`config.mk`:
```
export PLATFORM = asap7
export DESIGN_NAME = phase_timer_flat
export DESIGN_NICKNAME = d
export VERILOG_FILES = /design/src/rtl/phase_timer_if.sv /design/src/rtl/phase_timer.sv /design/src/flat_wrapper.sv
export SDC_FILE = /design/constraint.sdc
export NUM_CORES = 1
export LEC_CHECK = 0
export BUFFER_PORTS_ARGS = -buffer_cell BUFx2_ASAP7_75t_R
export CELL_PAD_IN_SITES_DETAIL_PLACEMENT = 1
export CELL_PAD_IN_SITES_GLOBAL_PLACEMENT = 1
export CORE_UTILIZATION = 40
export CORNER = TC
export DETAILED_ROUTE_END_ITERATION = 16
export GPL_ROUTABILITY_DRIVEN = 0
export PLACE_DENSITY = 0.84
export SLEW_MARGIN = 20
export SYNTH_ARGS = -nofsm -noshare
export SYNTH_HDL_FRONTEND = slang
export SYNTH_SLANG_ARGS = --single-unit
```
`constraint.sdc`:
```
# times in ps, capacitances in fF
create_clock -name clk -period 385 [get_ports clk]
set_input_delay 19.25 -clock clk [delete_from_list [all_inputs] [get_ports clk]]
set_output_delay 19.25 -clock clk [all_outputs]
set_load 1 [all_outputs]
```
`src/rtl/phase_timer_if.sv`:
```
// phase_timer_if: control and status bundle for phase_timer.
//   st      restart request (count and prescaler to 0)
//   en      count enable (0 = pause)
//   auto_en periodic mode, reload at the top threshold
//   thr     packed thresholds, thr[i*WIDTH +: WIDTH]
//   value   current count
//   tf      per-threshold level flags
//   tp      per-threshold rising pulses
//   sat     count is at its maximum
//   wrap    one-cycle pulse after an auto-reload
// master drives the controls and reads the status; slave is the timer side.
interface phase_timer_if #(
  parameter int WIDTH   = 16,
  parameter int NUM_THR = 4
);
  logic                       st;
  logic                       en;
  logic                       auto_en;
  logic [NUM_THR*WIDTH-1:0]   thr;
  logic [WIDTH-1:0]           value;
  logic [NUM_THR-1:0]         tf;
  logic [NUM_THR-1:0]         tp;
  logic                       sat;
  logic                       wrap;

  modport master (
    output st, en, auto_en, thr,
    input  value, tf, tp, sat, wrap
  );

  modport slave (
    input  st, en, auto_en, thr,
    output value, tf, tp, sat, wrap
  );
endinterface

```
`src/rtl/phase_timer.sv`:
```
// phase_timer: multi-threshold interval timer with prescaler, pause,
// saturation and auto-reload (periodic) mode.
//   clk  rising-edge clock
//   rst  asynchronous active-high reset
//   bus  phase_timer_if slave: st/en/auto_en/thr in, value/tf/tp/sat/wrap out
// Threshold NUM_THR-1 is the top threshold used for auto-reload.
module phase_timer #(
  parameter int WIDTH    = 16,
  parameter int NUM_THR  = 4,
  parameter int PRESCALE = 1
) (
  input  logic          clk,
  input  logic          rst,
  phase_timer_if.slave  bus
);
  localparam int PW = (PRESCALE > 1) ? $clog2(PRESCALE) : 1;
  localparam logic [PW-1:0]    PRE_LAST  = PW'(PRESCALE - 1);
  localparam logic [WIDTH-1:0] VALUE_MAX = '1;

  logic [WIDTH-1:0]   value_q;
  logic [PW-1:0]      pre_q;
  logic [NUM_THR-1:0] tf;
  logic [NUM_THR-1:0] tf_q;
  logic               wrap_q;
  logic               tick;
  logic               top_hit;

  always_comb begin
    tf = '0;
    for (int i = 0; i < NUM_THR; i++) begin
      tf[i] = (value_q >= bus.thr[i*WIDTH +: WIDTH]);
    end
  end

  // The top level flag is exactly the reload condition.
  assign top_hit = tf[NUM_THR-1];
  assign tick    = bus.en & ~bus.st & (pre_q == PRE_LAST);

  always_ff @(posedge clk or posedge rst) begin
    if (rst) begin
      pre_q <= '0;
    end else if (bus.st) begin
      pre_q <= '0;
    end else if (bus.en) begin
      pre_q <= tick ? '0 : pre_q + PW'(1);
    end
  end

  always_ff @(posedge clk or posedge rst) begin
    if (rst) begin
      value_q <= '0;
      wrap_q  <= 1'b0;
    end else begin
      wrap_q <= 1'b0;
      if (bus.st) begin
        value_q <= '0;
      end else if (tick && bus.auto_en && top_hit) begin
        value_q <= '0;
        wrap_q  <= 1'b1;
      end else if (tick && (value_q != VALUE_MAX)) begin
        value_q <= value_q + WIDTH'(1);
      end
    end
  end

  // Reset to all ones so thresholds already met at reset (e.g. 0) do not pulse.
  always_ff @(posedge clk or posedge rst) begin
    if (rst) begin
      tf_q <= '1;
    end else begin
      tf_q <= tf;
    end
  end

  assign bus.value = value_q;
  assign bus.tf    = tf;
  assign bus.tp    = tf & ~tf_q;
  assign bus.sat   = (value_q == VALUE_MAX);
  assign bus.wrap  = wrap_q;
endmodule

```
`src/flat_wrapper.sv`:
```
// flat-port wrapper written by rule: the top's interface ports become plain ports
module phase_timer_flat 
#(
  parameter int WIDTH    = 16,
  parameter int NUM_THR  = 4,
  parameter int PRESCALE = 1
)
  (clk, rst, bus_st, bus_en, bus_auto_en, bus_thr, bus_value, bus_tf, bus_tp, bus_sat, bus_wrap);
  phase_timer_if #(.WIDTH(WIDTH), .NUM_THR(NUM_THR)) bus_i ();
  input  logic clk;
  input  logic rst;
  input wire logic [$bits(bus_i.st)-1:0] bus_st;
  input wire logic [$bits(bus_i.en)-1:0] bus_en;
  input wire logic [$bits(bus_i.auto_en)-1:0] bus_auto_en;
  input wire logic [$bits(bus_i.thr)-1:0] bus_thr;
  output wire logic [$bits(bus_i.value)-1:0] bus_value;
  output wire logic [$bits(bus_i.tf)-1:0] bus_tf;
  output wire logic [$bits(bus_i.tp)-1:0] bus_tp;
  output wire logic [$bits(bus_i.sat)-1:0] bus_sat;
  output wire logic [$bits(bus_i.wrap)-1:0] bus_wrap;
  assign bus_i.st = bus_st;
  assign bus_i.en = bus_en;
  assign bus_i.auto_en = bus_auto_en;
  assign bus_i.thr = bus_thr;
  assign bus_value = bus_i.value;
  assign bus_tf = bus_i.tf;
  assign bus_tp = bus_i.tp;
  assign bus_sat = bus_i.sat;
  assign bus_wrap = bus_i.wrap;
  phase_timer #(.WIDTH(WIDTH), .NUM_THR(NUM_THR), .PRESCALE(PRESCALE)) u_core (.clk(clk), .rst(rst), .bus(bus_i));
endmodule
```
`asap7_excerpts/config.mk`:
```
# Excerpt of asap7/config.mk
# The design's config.mk overrides what is set with ?=.
export DONT_USE_CELLS          = *x1p*_ASAP7* *xp*_ASAP7*
export DONT_USE_CELLS          += SDF* ICG*
export IO_PLACER_H             ?= M4
export IO_PLACER_V             ?= M5
export MIN_ROUTING_LAYER       ?= M2
export MIN_CLK_ROUTING_LAYER   ?= M4
export MAX_ROUTING_LAYER       ?= M7
```
`asap7_excerpts/tech.lef`:
```
# Excerpt of asap7/lef/asap7_tech_1x_201209.lef
LAYER M1
  TYPE ROUTING ;
  DIRECTION VERTICAL ;
  PITCH 0.036 ;
  WIDTH 0.018 ;
END M1
LAYER M2
  TYPE ROUTING ;
  DIRECTION HORIZONTAL ;
  WIDTH 0.018 ;
  PITCH 0.045 0.036 ;
END M2
LAYER M3
  TYPE ROUTING ;
  DIRECTION VERTICAL ;
  PITCH 0.036 ;
  WIDTH 0.018 ;
END M3
LAYER M4
  TYPE ROUTING ;
  DIRECTION HORIZONTAL ;
  PITCH 0.048 ;
  WIDTH 0.024 ;
END M4
LAYER M5
  TYPE ROUTING ;
  DIRECTION VERTICAL ;
  PITCH 0.048 ;
  WIDTH 0.024 ;
END M5
LAYER M6
  TYPE ROUTING ;
  DIRECTION HORIZONTAL ;
  PITCH 0.064 ;
  WIDTH 0.032 ;
END M6
LAYER M7
  TYPE ROUTING ;
  DIRECTION VERTICAL ;
  PITCH 0.064 ;
  WIDTH 0.032 ;
  TYPE ROUTING ;
  DIRECTION VERTICAL ;
END M7
# Excerpt of asap7/lef/asap7sc7p5t_28_R_1x_220121a.lef
SITE asap7sc7p5t
  CLASS CORE ;
  SIZE 0.054 BY 0.270 ;
END asap7sc7p5t
```
`asap7_excerpts/setRC.tcl`:
```
# Excerpt of asap7/setRC.tcl
# kohm/um and fF/um, for estimates until the routed wires are extracted.
set_layer_rc -layer M2 -resistance 4.62311E-02 -capacitance 1.84542E-01
set_layer_rc -layer M3 -resistance 3.63251E-02 -capacitance 1.53955E-01
set_layer_rc -layer M4 -resistance 2.03083E-02 -capacitance 1.89434E-01
set_layer_rc -layer M5 -resistance 1.93005E-02 -capacitance 1.71593E-01
set_layer_rc -layer M6 -resistance 1.18619E-02 -capacitance 1.76146E-01
set_layer_rc -layer M7 -resistance 1.25311E-02 -capacitance 1.47030E-01
set_wire_rc -signal -resistance 3.23151E-02 -capacitance 1.73323E-01
set_wire_rc -clock -resistance 5.13971E-02 -capacitance 1.44549E-01
```
`asap7_excerpts/cells.lib`:
```
/* An excerpt, not the whole library; the values are those that the flow read. Cells: for some kinds
   of gate, the type with the most total area after synthesis. It also covers part of the worst
   setup path after layout. Delay tables are given for some arcs of that path, cut to the rows and
   columns near its slews and loads. Further tables are examples, with their first few index points
   only. All files have the units and conditions of the first. Other cells, attributes and tables
   are omitted. */
/* asap7/lib/NLDM/asap7sc7p5t_AO_RVT_TT_nldm_211120.lib.gz */
library (asap7sc7p5t_AO_RVT_TT_nldm_211120) {
  delay_model : table_lookup;
  capacitive_load_unit (1,ff);
  leakage_power_unit : "1pW";
  time_unit : "1ps";
  voltage_unit : "1V";
  input_threshold_pct_fall : 50;
  input_threshold_pct_rise : 50;
  nom_temperature : 25;
  nom_voltage : 0.7;
  output_threshold_pct_fall : 50;
  output_threshold_pct_rise : 50;
  slew_lower_threshold_pct_fall : 10;
  slew_lower_threshold_pct_rise : 10;
  slew_upper_threshold_pct_fall : 90;
  slew_upper_threshold_pct_rise : 90;
  operating_conditions (PVT_0P7V_25C) {
    process : 1;
    temperature : 25;
    voltage : 0.7;
  }
  lu_table_template (delay_template_7x7_x1) {
    variable_1 : input_net_transition;
    variable_2 : total_output_net_capacitance;
  }
  cell (AOI21x1_ASAP7_75t_R) {
    area : 0.11664;
    pin (Y) {
      direction : output;
      function : "(!A1 * !B) + (!A2 * !B)";
      max_capacitance : 23.04;
      timing () {
        related_pin : "A2";
        timing_sense : negative_unate;
        timing_type : combinational;
        cell_rise (delay_template_7x7_x1) {
          index_1 ("10, 20");
          index_2 ("0.72, 1.44, 2.88");
          values ( \
            "11.6247, 14.4887, 20.0967", \
            "14.1163, 17.1697, 22.8172" \
          );
        }
      }
    }
    pin (A1) {
      direction : input;
      capacitance : 1.11252;
    }
    pin (A2) {
      direction : input;
      capacitance : 0.963289;
    }
    pin (B) {
      direction : input;
      capacitance : 1.13437;
    }
  }
}
/* asap7/lib/NLDM/asap7sc7p5t_INVBUF_RVT_TT_nldm_220122.lib.gz */
library (asap7sc7p5t_INVBUF_RVT_TT_nldm_211120) {
  lu_table_template (delay_template_7x7_x1) {
    variable_1 : input_net_transition;
    variable_2 : total_output_net_capacitance;
  }
  cell (BUFx6f_ASAP7_75t_R) {
    area : 0.1458;
    pin (Y) {
      direction : output;
      function : "A";
      max_capacitance : 184.32;
      timing () {
        related_pin : "A";
        timing_sense : positive_unate;
        timing_type : combinational;
        cell_fall (delay_template_7x7_x1) {
          index_1 ("20, 40, 80");
          index_2 ("5.76, 11.52");
          values ( \
            "23.4789, 27.2467", \
            "29.6023, 33.501", \
            "38.1133, 42.1747" \
          );
        }
      }
    }
    pin (A) {
      direction : input;
      capacitance : 1.20287;
    }
  }
}
/* asap7/lib/NLDM/asap7sc7p5t_OA_RVT_TT_nldm_211120.lib.gz */
library (asap7sc7p5t_OA_RVT_TT_nldm_211120) {
  lu_table_template (delay_template_7x7_x1) {
    variable_1 : input_net_transition;
    variable_2 : total_output_net_capacitance;
  }
  cell (OA211x2_ASAP7_75t_R) {
    area : 0.11664;
    pin (Y) {
      direction : output;
      function : "(A1 * B * C) + (A2 * B * C)";
      max_capacitance : 92.16;
      timing () {
        related_pin : "A1";
        timing_sense : positive_unate;
        timing_type : combinational;
        cell_fall (delay_template_7x7_x1) {
          index_1 ("5, 10, 20");
          index_2 ("1.44, 2.88");
          values ( \
            "31.6938, 35.6554", \
            "32.9037, 36.8356", \
            "35.2463, 39.199" \
          );
        }
      }
    }
    pin (A1) {
      direction : input;
      capacitance : 0.488092;
    }
    pin (A2) {
      direction : input;
      capacitance : 0.516908;
    }
    pin (B) {
      direction : input;
      capacitance : 0.393812;
    }
    pin (C) {
      direction : input;
      capacitance : 0.404454;
    }
  }
  cell (OA22x2_ASAP7_75t_R) {
    area : 0.1458;
    leakage_power () {
      value : 190.833;
    }
    pin (Y) {
      direction : output;
      function : "(A1 * B1) + (A1 * B2) + (A2 * B1) + (A2 * B2)";
      max_capacitance : 92.16;
    }
    pin (A1) {
      direction : input;
      capacitance : 0.547235;
    }
    pin (A2) {
      direction : input;
      capacitance : 0.585863;
    }
    pin (B1) {
      direction : input;
      capacitance : 0.500152;
    }
    pin (B2) {
      direction : input;
      capacitance : 0.554659;
    }
  }
}
/* asap7/lib/NLDM/asap7sc7p5t_SEQ_RVT_TT_nldm_220123.lib */
library (asap7sc7p5t_SEQ_RVT_TT_nldm_220123) {
  lu_table_template (delay_template_7x7) {
    variable_1 : input_net_transition;
    variable_2 : total_output_net_capacitance;
  }
  power_lut_template (passive_power_template_7x1) {
    variable_1 : input_transition_time;
  }
  cell (DFFASRHQNx1_ASAP7_75t_R) {
    area : 0.37908;
    leakage_power () {
      value : 288.555;
    }
    pin (QN) {
      direction : output;
      function : "IQN";
      max_capacitance : 46.08;
      timing () {
        related_pin : "CLK";
        timing_sense : non_unate;
        timing_type : rising_edge;
        cell_fall (delay_template_7x7) {
          index_1 ("10, 20, 40");
          index_2 ("0.72, 1.44, 2.88, 5.76");
          values ( \
            "54.0278, 59.8579, 68.9454, 82.3745", \
            "57.3852, 63.2169, 72.3062, 85.7377", \
            "63.0432, 68.8819, 77.9739, 91.4094" \
          );
        }
      }
    }
    pin (CLK) {
      direction : input;
      capacitance : 0.462899;
      internal_power () {
        when : "(!D * !RESETN * !SETN * !QN)";
        rise_power (passive_power_template_7x1) {
          index_1 ("5, 10, 20");
          values ( \
            "0.267014, 0.264108, 0.259228" \
          );
        }
      }
    }
    pin (D) {
      direction : input;
      capacitance : 0.561679;
    }
    pin (RESETN) {
      direction : input;
      capacitance : 0.73979;
    }
    pin (SETN) {
      direction : input;
      capacitance : 1.07945;
    }
    ff (IQN,IQNN) {
      clear : "!SETN";
      clocked_on : "CLK";
      next_state : "!D";
      preset : "!RESETN";
    }
  }
}
/* asap7/lib/NLDM/asap7sc7p5t_SIMPLE_RVT_TT_nldm_211120.lib.gz */
library (asap7sc7p5t_SIMPLE_RVT_TT_nldm_211120) {
  lu_table_template (delay_template_7x7_x1) {
    variable_1 : input_net_transition;
    variable_2 : total_output_net_capacitance;
  }
  power_lut_template (power_template_7x7_x1) {
    variable_1 : input_transition_time;
    variable_2 : total_output_net_capacitance;
  }
  cell (AND2x2_ASAP7_75t_R) {
    area : 0.08748;
    leakage_power () {
      value : 149.786;
    }
    pin (Y) {
      direction : output;
      function : "(A * B)";
      max_capacitance : 92.16;
      timing () {
        related_pin : "A";
        timing_sense : positive_unate;
        timing_type : combinational;
        cell_rise (delay_template_7x7_x1) {
          index_1 ("20, 40, 80");
          index_2 ("1.44, 2.88, 5.76");
          values ( \
            "23.1758, 26.7769, 33.0713", \
            "27.0086, 30.6699, 37.0588", \
            "32.5151, 36.3332, 42.7729" \
          );
        }
      }
    }
    pin (A) {
      direction : input;
      capacitance : 0.483326;
    }
    pin (B) {
      direction : input;
      capacitance : 0.526322;
    }
  }
  cell (MAJx2_ASAP7_75t_R) {
    area : 0.13122;
    leakage_power () {
      value : 196.641;
    }
    pin (Y) {
      direction : output;
      function : "(A * B) + (A * C) + (B * C)";
      max_capacitance : 92.16;
    }
    pin (A) {
      direction : input;
      capacitance : 0.597618;
    }
    pin (B) {
      direction : input;
      capacitance : 1.12771;
    }
    pin (C) {
      direction : input;
      capacitance : 0.95901;
    }
  }
  cell (OR4x1_ASAP7_75t_R) {
    area : 0.10206;
    pin (Y) {
      direction : output;
      function : "(A) + (B) + (C) + (D)";
      max_capacitance : 46.08;
      timing () {
        related_pin : "B";
        timing_sense : positive_unate;
        timing_type : combinational;
        cell_fall (delay_template_7x7_x1) {
          index_1 ("10, 20, 40");
          index_2 ("0.72, 1.44");
          values ( \
            "35.3552, 39.434", \
            "37.5363, 41.6042", \
            "42.1769, 46.2311" \
          );
        }
      }
    }
    pin (A) {
      direction : input;
      capacitance : 0.596175;
    }
    pin (B) {
      direction : input;
      capacitance : 0.551855;
    }
    pin (C) {
      direction : input;
      capacitance : 0.547777;
    }
    pin (D) {
      direction : input;
      capacitance : 0.567232;
    }
  }
  cell (XNOR2x2_ASAP7_75t_R) {
    area : 0.16038;
    leakage_power () {
      value : 236.537;
    }
    pin (Y) {
      direction : output;
      function : "(A * B) + (!A * !B)";
      max_capacitance : 92.16;
      internal_power () {
        related_pin : "B";
        when : "!A";
        rise_power (power_template_7x7_x1) {
          index_1 ("5, 10");
          index_2 ("1.44, 2.88");
          values ( \
            "0.489691, 0.497529", \
            "0.485732, 0.493245" \
          );
        }
      }
    }
    pin (A) {
      direction : input;
      capacitance : 0.972655;
    }
    pin (B) {
      direction : input;
      capacitance : 0.940348;
    }
  }
}
```
=== Cells and area after synthesis, for the excerpt's cell types ===
{| class="wikitable"
|+ Cells by type
! cell type !! count !! area of all instances (um^2)
|-
| DFFASRHQNx1 || 22 || 8.340
|-
| XNOR2x2 || 21 || 3.368
|-
| MAJx2 || 16 || 2.100
|-
| AND2x2 || 23 || 2.012
|-
| OA22x2 || 13 || 1.895
|-
| OA211x2 || 11 || 1.283
|-
| OR4x1 || 6 || 0.612
|-
| AOI21x1 || 3 || 0.350
|-
| BUFx6f || 2 || 0.292
|-
| other types (28) || 166 || 15.353
|-
| total || 283 || 35.604
|}

=== Cell delays on the worst setup path of the routed design ===
With extracted wires. A load is pins plus wire; the timer also models wire resistance, so a delay can differ from the table's value at that load.

* Path kind: reg-to-output
* Launch clock arrival: 47.1 ps

{| class="wikitable"
|+ Arcs
! cell type !! arc !! transitions !! input wire delay (ps) !! input slew (ps) !! fanout !! load capacitance (fF) !! arc delay (ps)
|-
| DFFASRHQNx1 || CLK to QN || rise to fall || 0.0 || 36.1 || 2 || 1.94 || 70.9
|-
| BUFx6f || A to Y || fall to fall || 0.2 || 32.1 || 9 || 6.93 || 27.6
|-
| AO222x2 || B2 to Y || fall to fall || 0.6 || 13.9 || 1 || 0.62 || 42.1
|-
| OA211x2 || B to Y || fall to fall || 0.1 || 12.6 || 1 || 0.70 || 35.6
|-
| OA211x2 || A1 to Y || fall to fall || 0.1 || 12.9 || 1 || 0.85 || 31.9
|-
| OR4x1 || B to Y || fall to fall || 0.1 || 13.3 || 1 || 1.27 || 39.1
|-
| AOI21x1 || A2 to Y || fall to rise || 0.2 || 18.0 || 3 || 2.14 || 19.3
|-
| AND2x2 || A to Y || rise to rise || 0.4 || 26.4 || 1 || 0.64 || 22.4
|-
| BUFx2 || A to Y || rise to rise || 0.1 || 8.6 || 1 || 1.15 || 17.7
|}

* Arrival: 355.6 ps
* Required time: 365.8 ps
* Path slack: 10.2 ps

==> summary.txt <==
Final layout
  – Fill cell count: 662
  – Final #Nets: 486
  – Area grow syn2layout: 32.2%
  – Layout cell share with drive strength beyond 1: 0.617
  – # diodes: 0

Worst setup path
  – CP arrival: 356 ps
  – R2R setup slack: 26 ps
  – Capturing element type of the critical path: output pin
  – Maximum fanout along the worst path: 9
  – R2R cell count: 7
  – R2R Path End: u_core.bus.value[1]
  – Worst endpoint required time: 366 ps
  – Crit path launch type: flip-flop
  – Crit path kind: flip-flop to output pin
  – Worst R2R Start: u_core.bus.value[10]

Floorplanning
  – Die Area: 131 µm²
  – Die Wd: 11.4 µm
  – Rows: 34
  – Initial core utilization: 0.413
  – Core Box Area: 86.3 µm²
  – I/O pin total: 95
  – Die Ht: 11.4 µm

Clocking
  – H-tree Lvls: 1
  – CTS tree: built
  – CTS root buffer: BUFx2
  – Clock Pin Slew Worst Setup and Hold Paths: 36 ps
  – Clock latency on the worst-skew pair: 48 ps
  – Max clock buf depth: 2
  – CTS buffer count: 3
  – Clock Sinks: 22

Placed design
  – Post-DP HPWL: 779 µm
  – Port bufs: 94

Timing
  – Final period demand of the worst path: 375 ps
  – Setup Viol. Count Final: 0
  – Fin Setup TNS: 0 ps
  – Max_slew headroom: 0.540
  – Worst-margin pin slew: 147 ps
  – Clock Skews: 4.98 ps
  – Fin Hold WS: 5.44 ps
  – RSZ-0062 raised after global routing: true
  – Max-slew violations: 0
  – Final hold violations: 0
  – Achievable Freq: 2.67 GHz
  – Final period util: 0.974

Logic synthesis
  – Mapped Area: 35.6 µm²
  – Yosys warnings: 1
  – Post-Synthesis Cells: 283
  – Top-area cell type share of the netlist area: 0.234
  – Seq/Total Area, Yosys: 0.234
  – Avg Cell Area, Syn: 0.126 µm²
  – Post-synth ARST share: 1.00
  – Yosys top cell by area: DFFASRHQNx1
  – Most used DFF post-synth: DFFASRHQNx1
  – Number of synthesized register bits: 22
  – Synth cell types: 37
  – Leading post-synthesis cells by cell area: DFFASRHQNx1, XNOR2x2, MAJx2

Worst hold path
  – Worst hold path type: input port to flip-flop
  – WHS Path Cells: 4
  – Hold-critical path endpoint: u_core.pre_q
  – Min-delay src: bus_st

Routing
  – Pre-antenna DRT Iters: 4
  – Routed wire per std cell: 1.93 µm
  – Drt drc: 0
  – Starting DRC count in detailed routing: 75
  – Post-DRT Antenna Nets: 0
  – Via/cell ratio: 6.55
  – Post-Route WL: 930 µm
  – Vias post-DR: 3,165

Pwr
  – Static Leakage: 0.0438 µW
  – Pwr per Cell Area: 2430 mW/mm²
  – Post-layout power: 114 µW
  – Max VDD drop: 0.000956 V

Global route
  – Vias in the first global route: 3,203
  – Global-route wire length before repair: 1.44 mm
  – Largest net degree at the start of global routing: 15
  – Tot GR Track Use: 0.0833
  – Gr ovfl total: 0

Run
  – MaxCap Viol Count: 0

Status
  – Status: finished clean
[state kept, by name, summed over array words and instances, names as in the netlist]
name / count
u_core.bus.wrap: 1
u_core.tf_q: 4
u_core.pre_q: 1
u_core.bus.value: 16
[what timing repair did]
item / 4_1_cts / 5_1_grt
endpoints found under the hold margin: 5 / 0
setup buffers: 0 / 11
setup endpoints to repair: 0 / 3
gates resized for setup: 0 / 3
hold buffers: 3 / 0
[per-layer routing]
layer  part of all wire  up-vias  wire, µm  track usage
M7                    0        -         0            0
M6                    0        0         0            0
M5                0.069        0        64       0.0392
M4                0.069       57        64       0.0189
M3                 0.49      183       457        0.171
M2                 0.37     1699       343        0.176
M1                    -     1226         -            -
[logic make-up after synthesis]
kind of cell               share of synthesized area
DFF                                            0.234
adders and majority gates                     0.0590
buffers and inverters                         0.0893
xor gates and xnor gates                       0.127
and+or+nand+nor                                0.227
other                                        0.00123
AOI/OAI and AO/OA                              0.263
[per-stage QoR]
stage | cells | util | area, µm² | setup WS [ps]
final | 483 | 0.546 | 47.1 | 10.2
after global routing | 483 | 0.546 | 47.1 | -2.80
after CTS | 471 | 0.530 | 45.7 | 0.0128
after detailed placement | 465 | 0.525 | 45.3 | 13.6
after global placement | 465 | 0.525 | 45.3 | 20.2
after floorplan | 304 | - | 36.5 | 55.1
[synth_stat cells (10+ instances only)]
master,instances
XNOR2x2,21
OAI21x1,12
OA211x2,11
OR3x1,12
BUFx2,11
OR2x2,18
AO21x1,10
INVx1,33
AND2x2,23
DFFASRHQNx1,22
MAJx2,16
OA22x2,13
[critical path, stage by stage (launching register included)]
cell and delay (ps):
DFFASRHQNx1 71, BUFx6f 28, AO222x2 42, OA211x2 36, OA211x2 32, OR4x1 39
AOI21x1 19, AND2x2 22, BUFx2 18
[cell type report]
cell class	instances	area, µm²	area share
Inverter	33	1.44	0.0307
Tap cell	68	1.98	0.0421
Clock buffer	3	0.219	0.00465
Timing Repair Buffer	128	10.1	0.214
Sequential cell	22	8.34	0.177
Tie cell	22	0.962	0.0204
Multi-Input combinational cell	207	24.0	0.511
[cells in the final DEF, fill, tap and decap left out, types with 2 or more instances in the layout]
cell         netlist  routed
AND2x2            23      23
MAJx2             16      16
INVx1             33      33
BUFx3              6      26
AO221x1            3       3
AO22x1             5       5
OR4x1              6       6
NAND2x1            6       6
OAI22x1            3       3
OR3x1             12      12
NOR2x1             6       6
BUFx2             11     100
XNOR2x2           21      21
AOI211x1           2       2
XOR2x2             6       6
BUFx6f             2       5
AND3x1             8       8
AOI21x1            3       3
OA211x2           11      11
AO21x1            10      10
AO222x2            3       3
TIEHIx1            1      22
OAI21x1           12      12
OR2x2             18      18
OA21x2             9       9
DFFASRHQNx1       22      22
OR5x1              3       3
OA22x2            13      13
[power breakdown]
| part | internal, µW | switching, µW |
|---|---|---|
| logic | 27.1 | 21.1 |
| registers | 37.5 | 0.408 |
| clock network | 8.19 | 20.1 |
| total | 72.8 | 41.6 |
[worst max path at each step]
| stage | start | end | slack (ps) | cells after the start |
|---|---|---|---|---|
| final | u_core.bus.value[2] | bus_tp[0] | 10 | 8 |
| after global routing | u_core.bus.value[0] | bus_tp[0] | -3 | 8 |
| after CTS | u_core.bus.value[4] | bus_tp[0] | 0.01 | 8 |
| after detailed placement | u_core.bus.value[10] | u_core.bus.value[12] | 14 | 6 |
| after global placement | u_core.bus.value[10] | u_core.bus.value[12] | 20 | 6 |
| after floorplan | u_core.bus.value[8] | u_core.bus.value[2] | 55 | 8 |
Note: power is estimated with default switching activity, not from simulation.
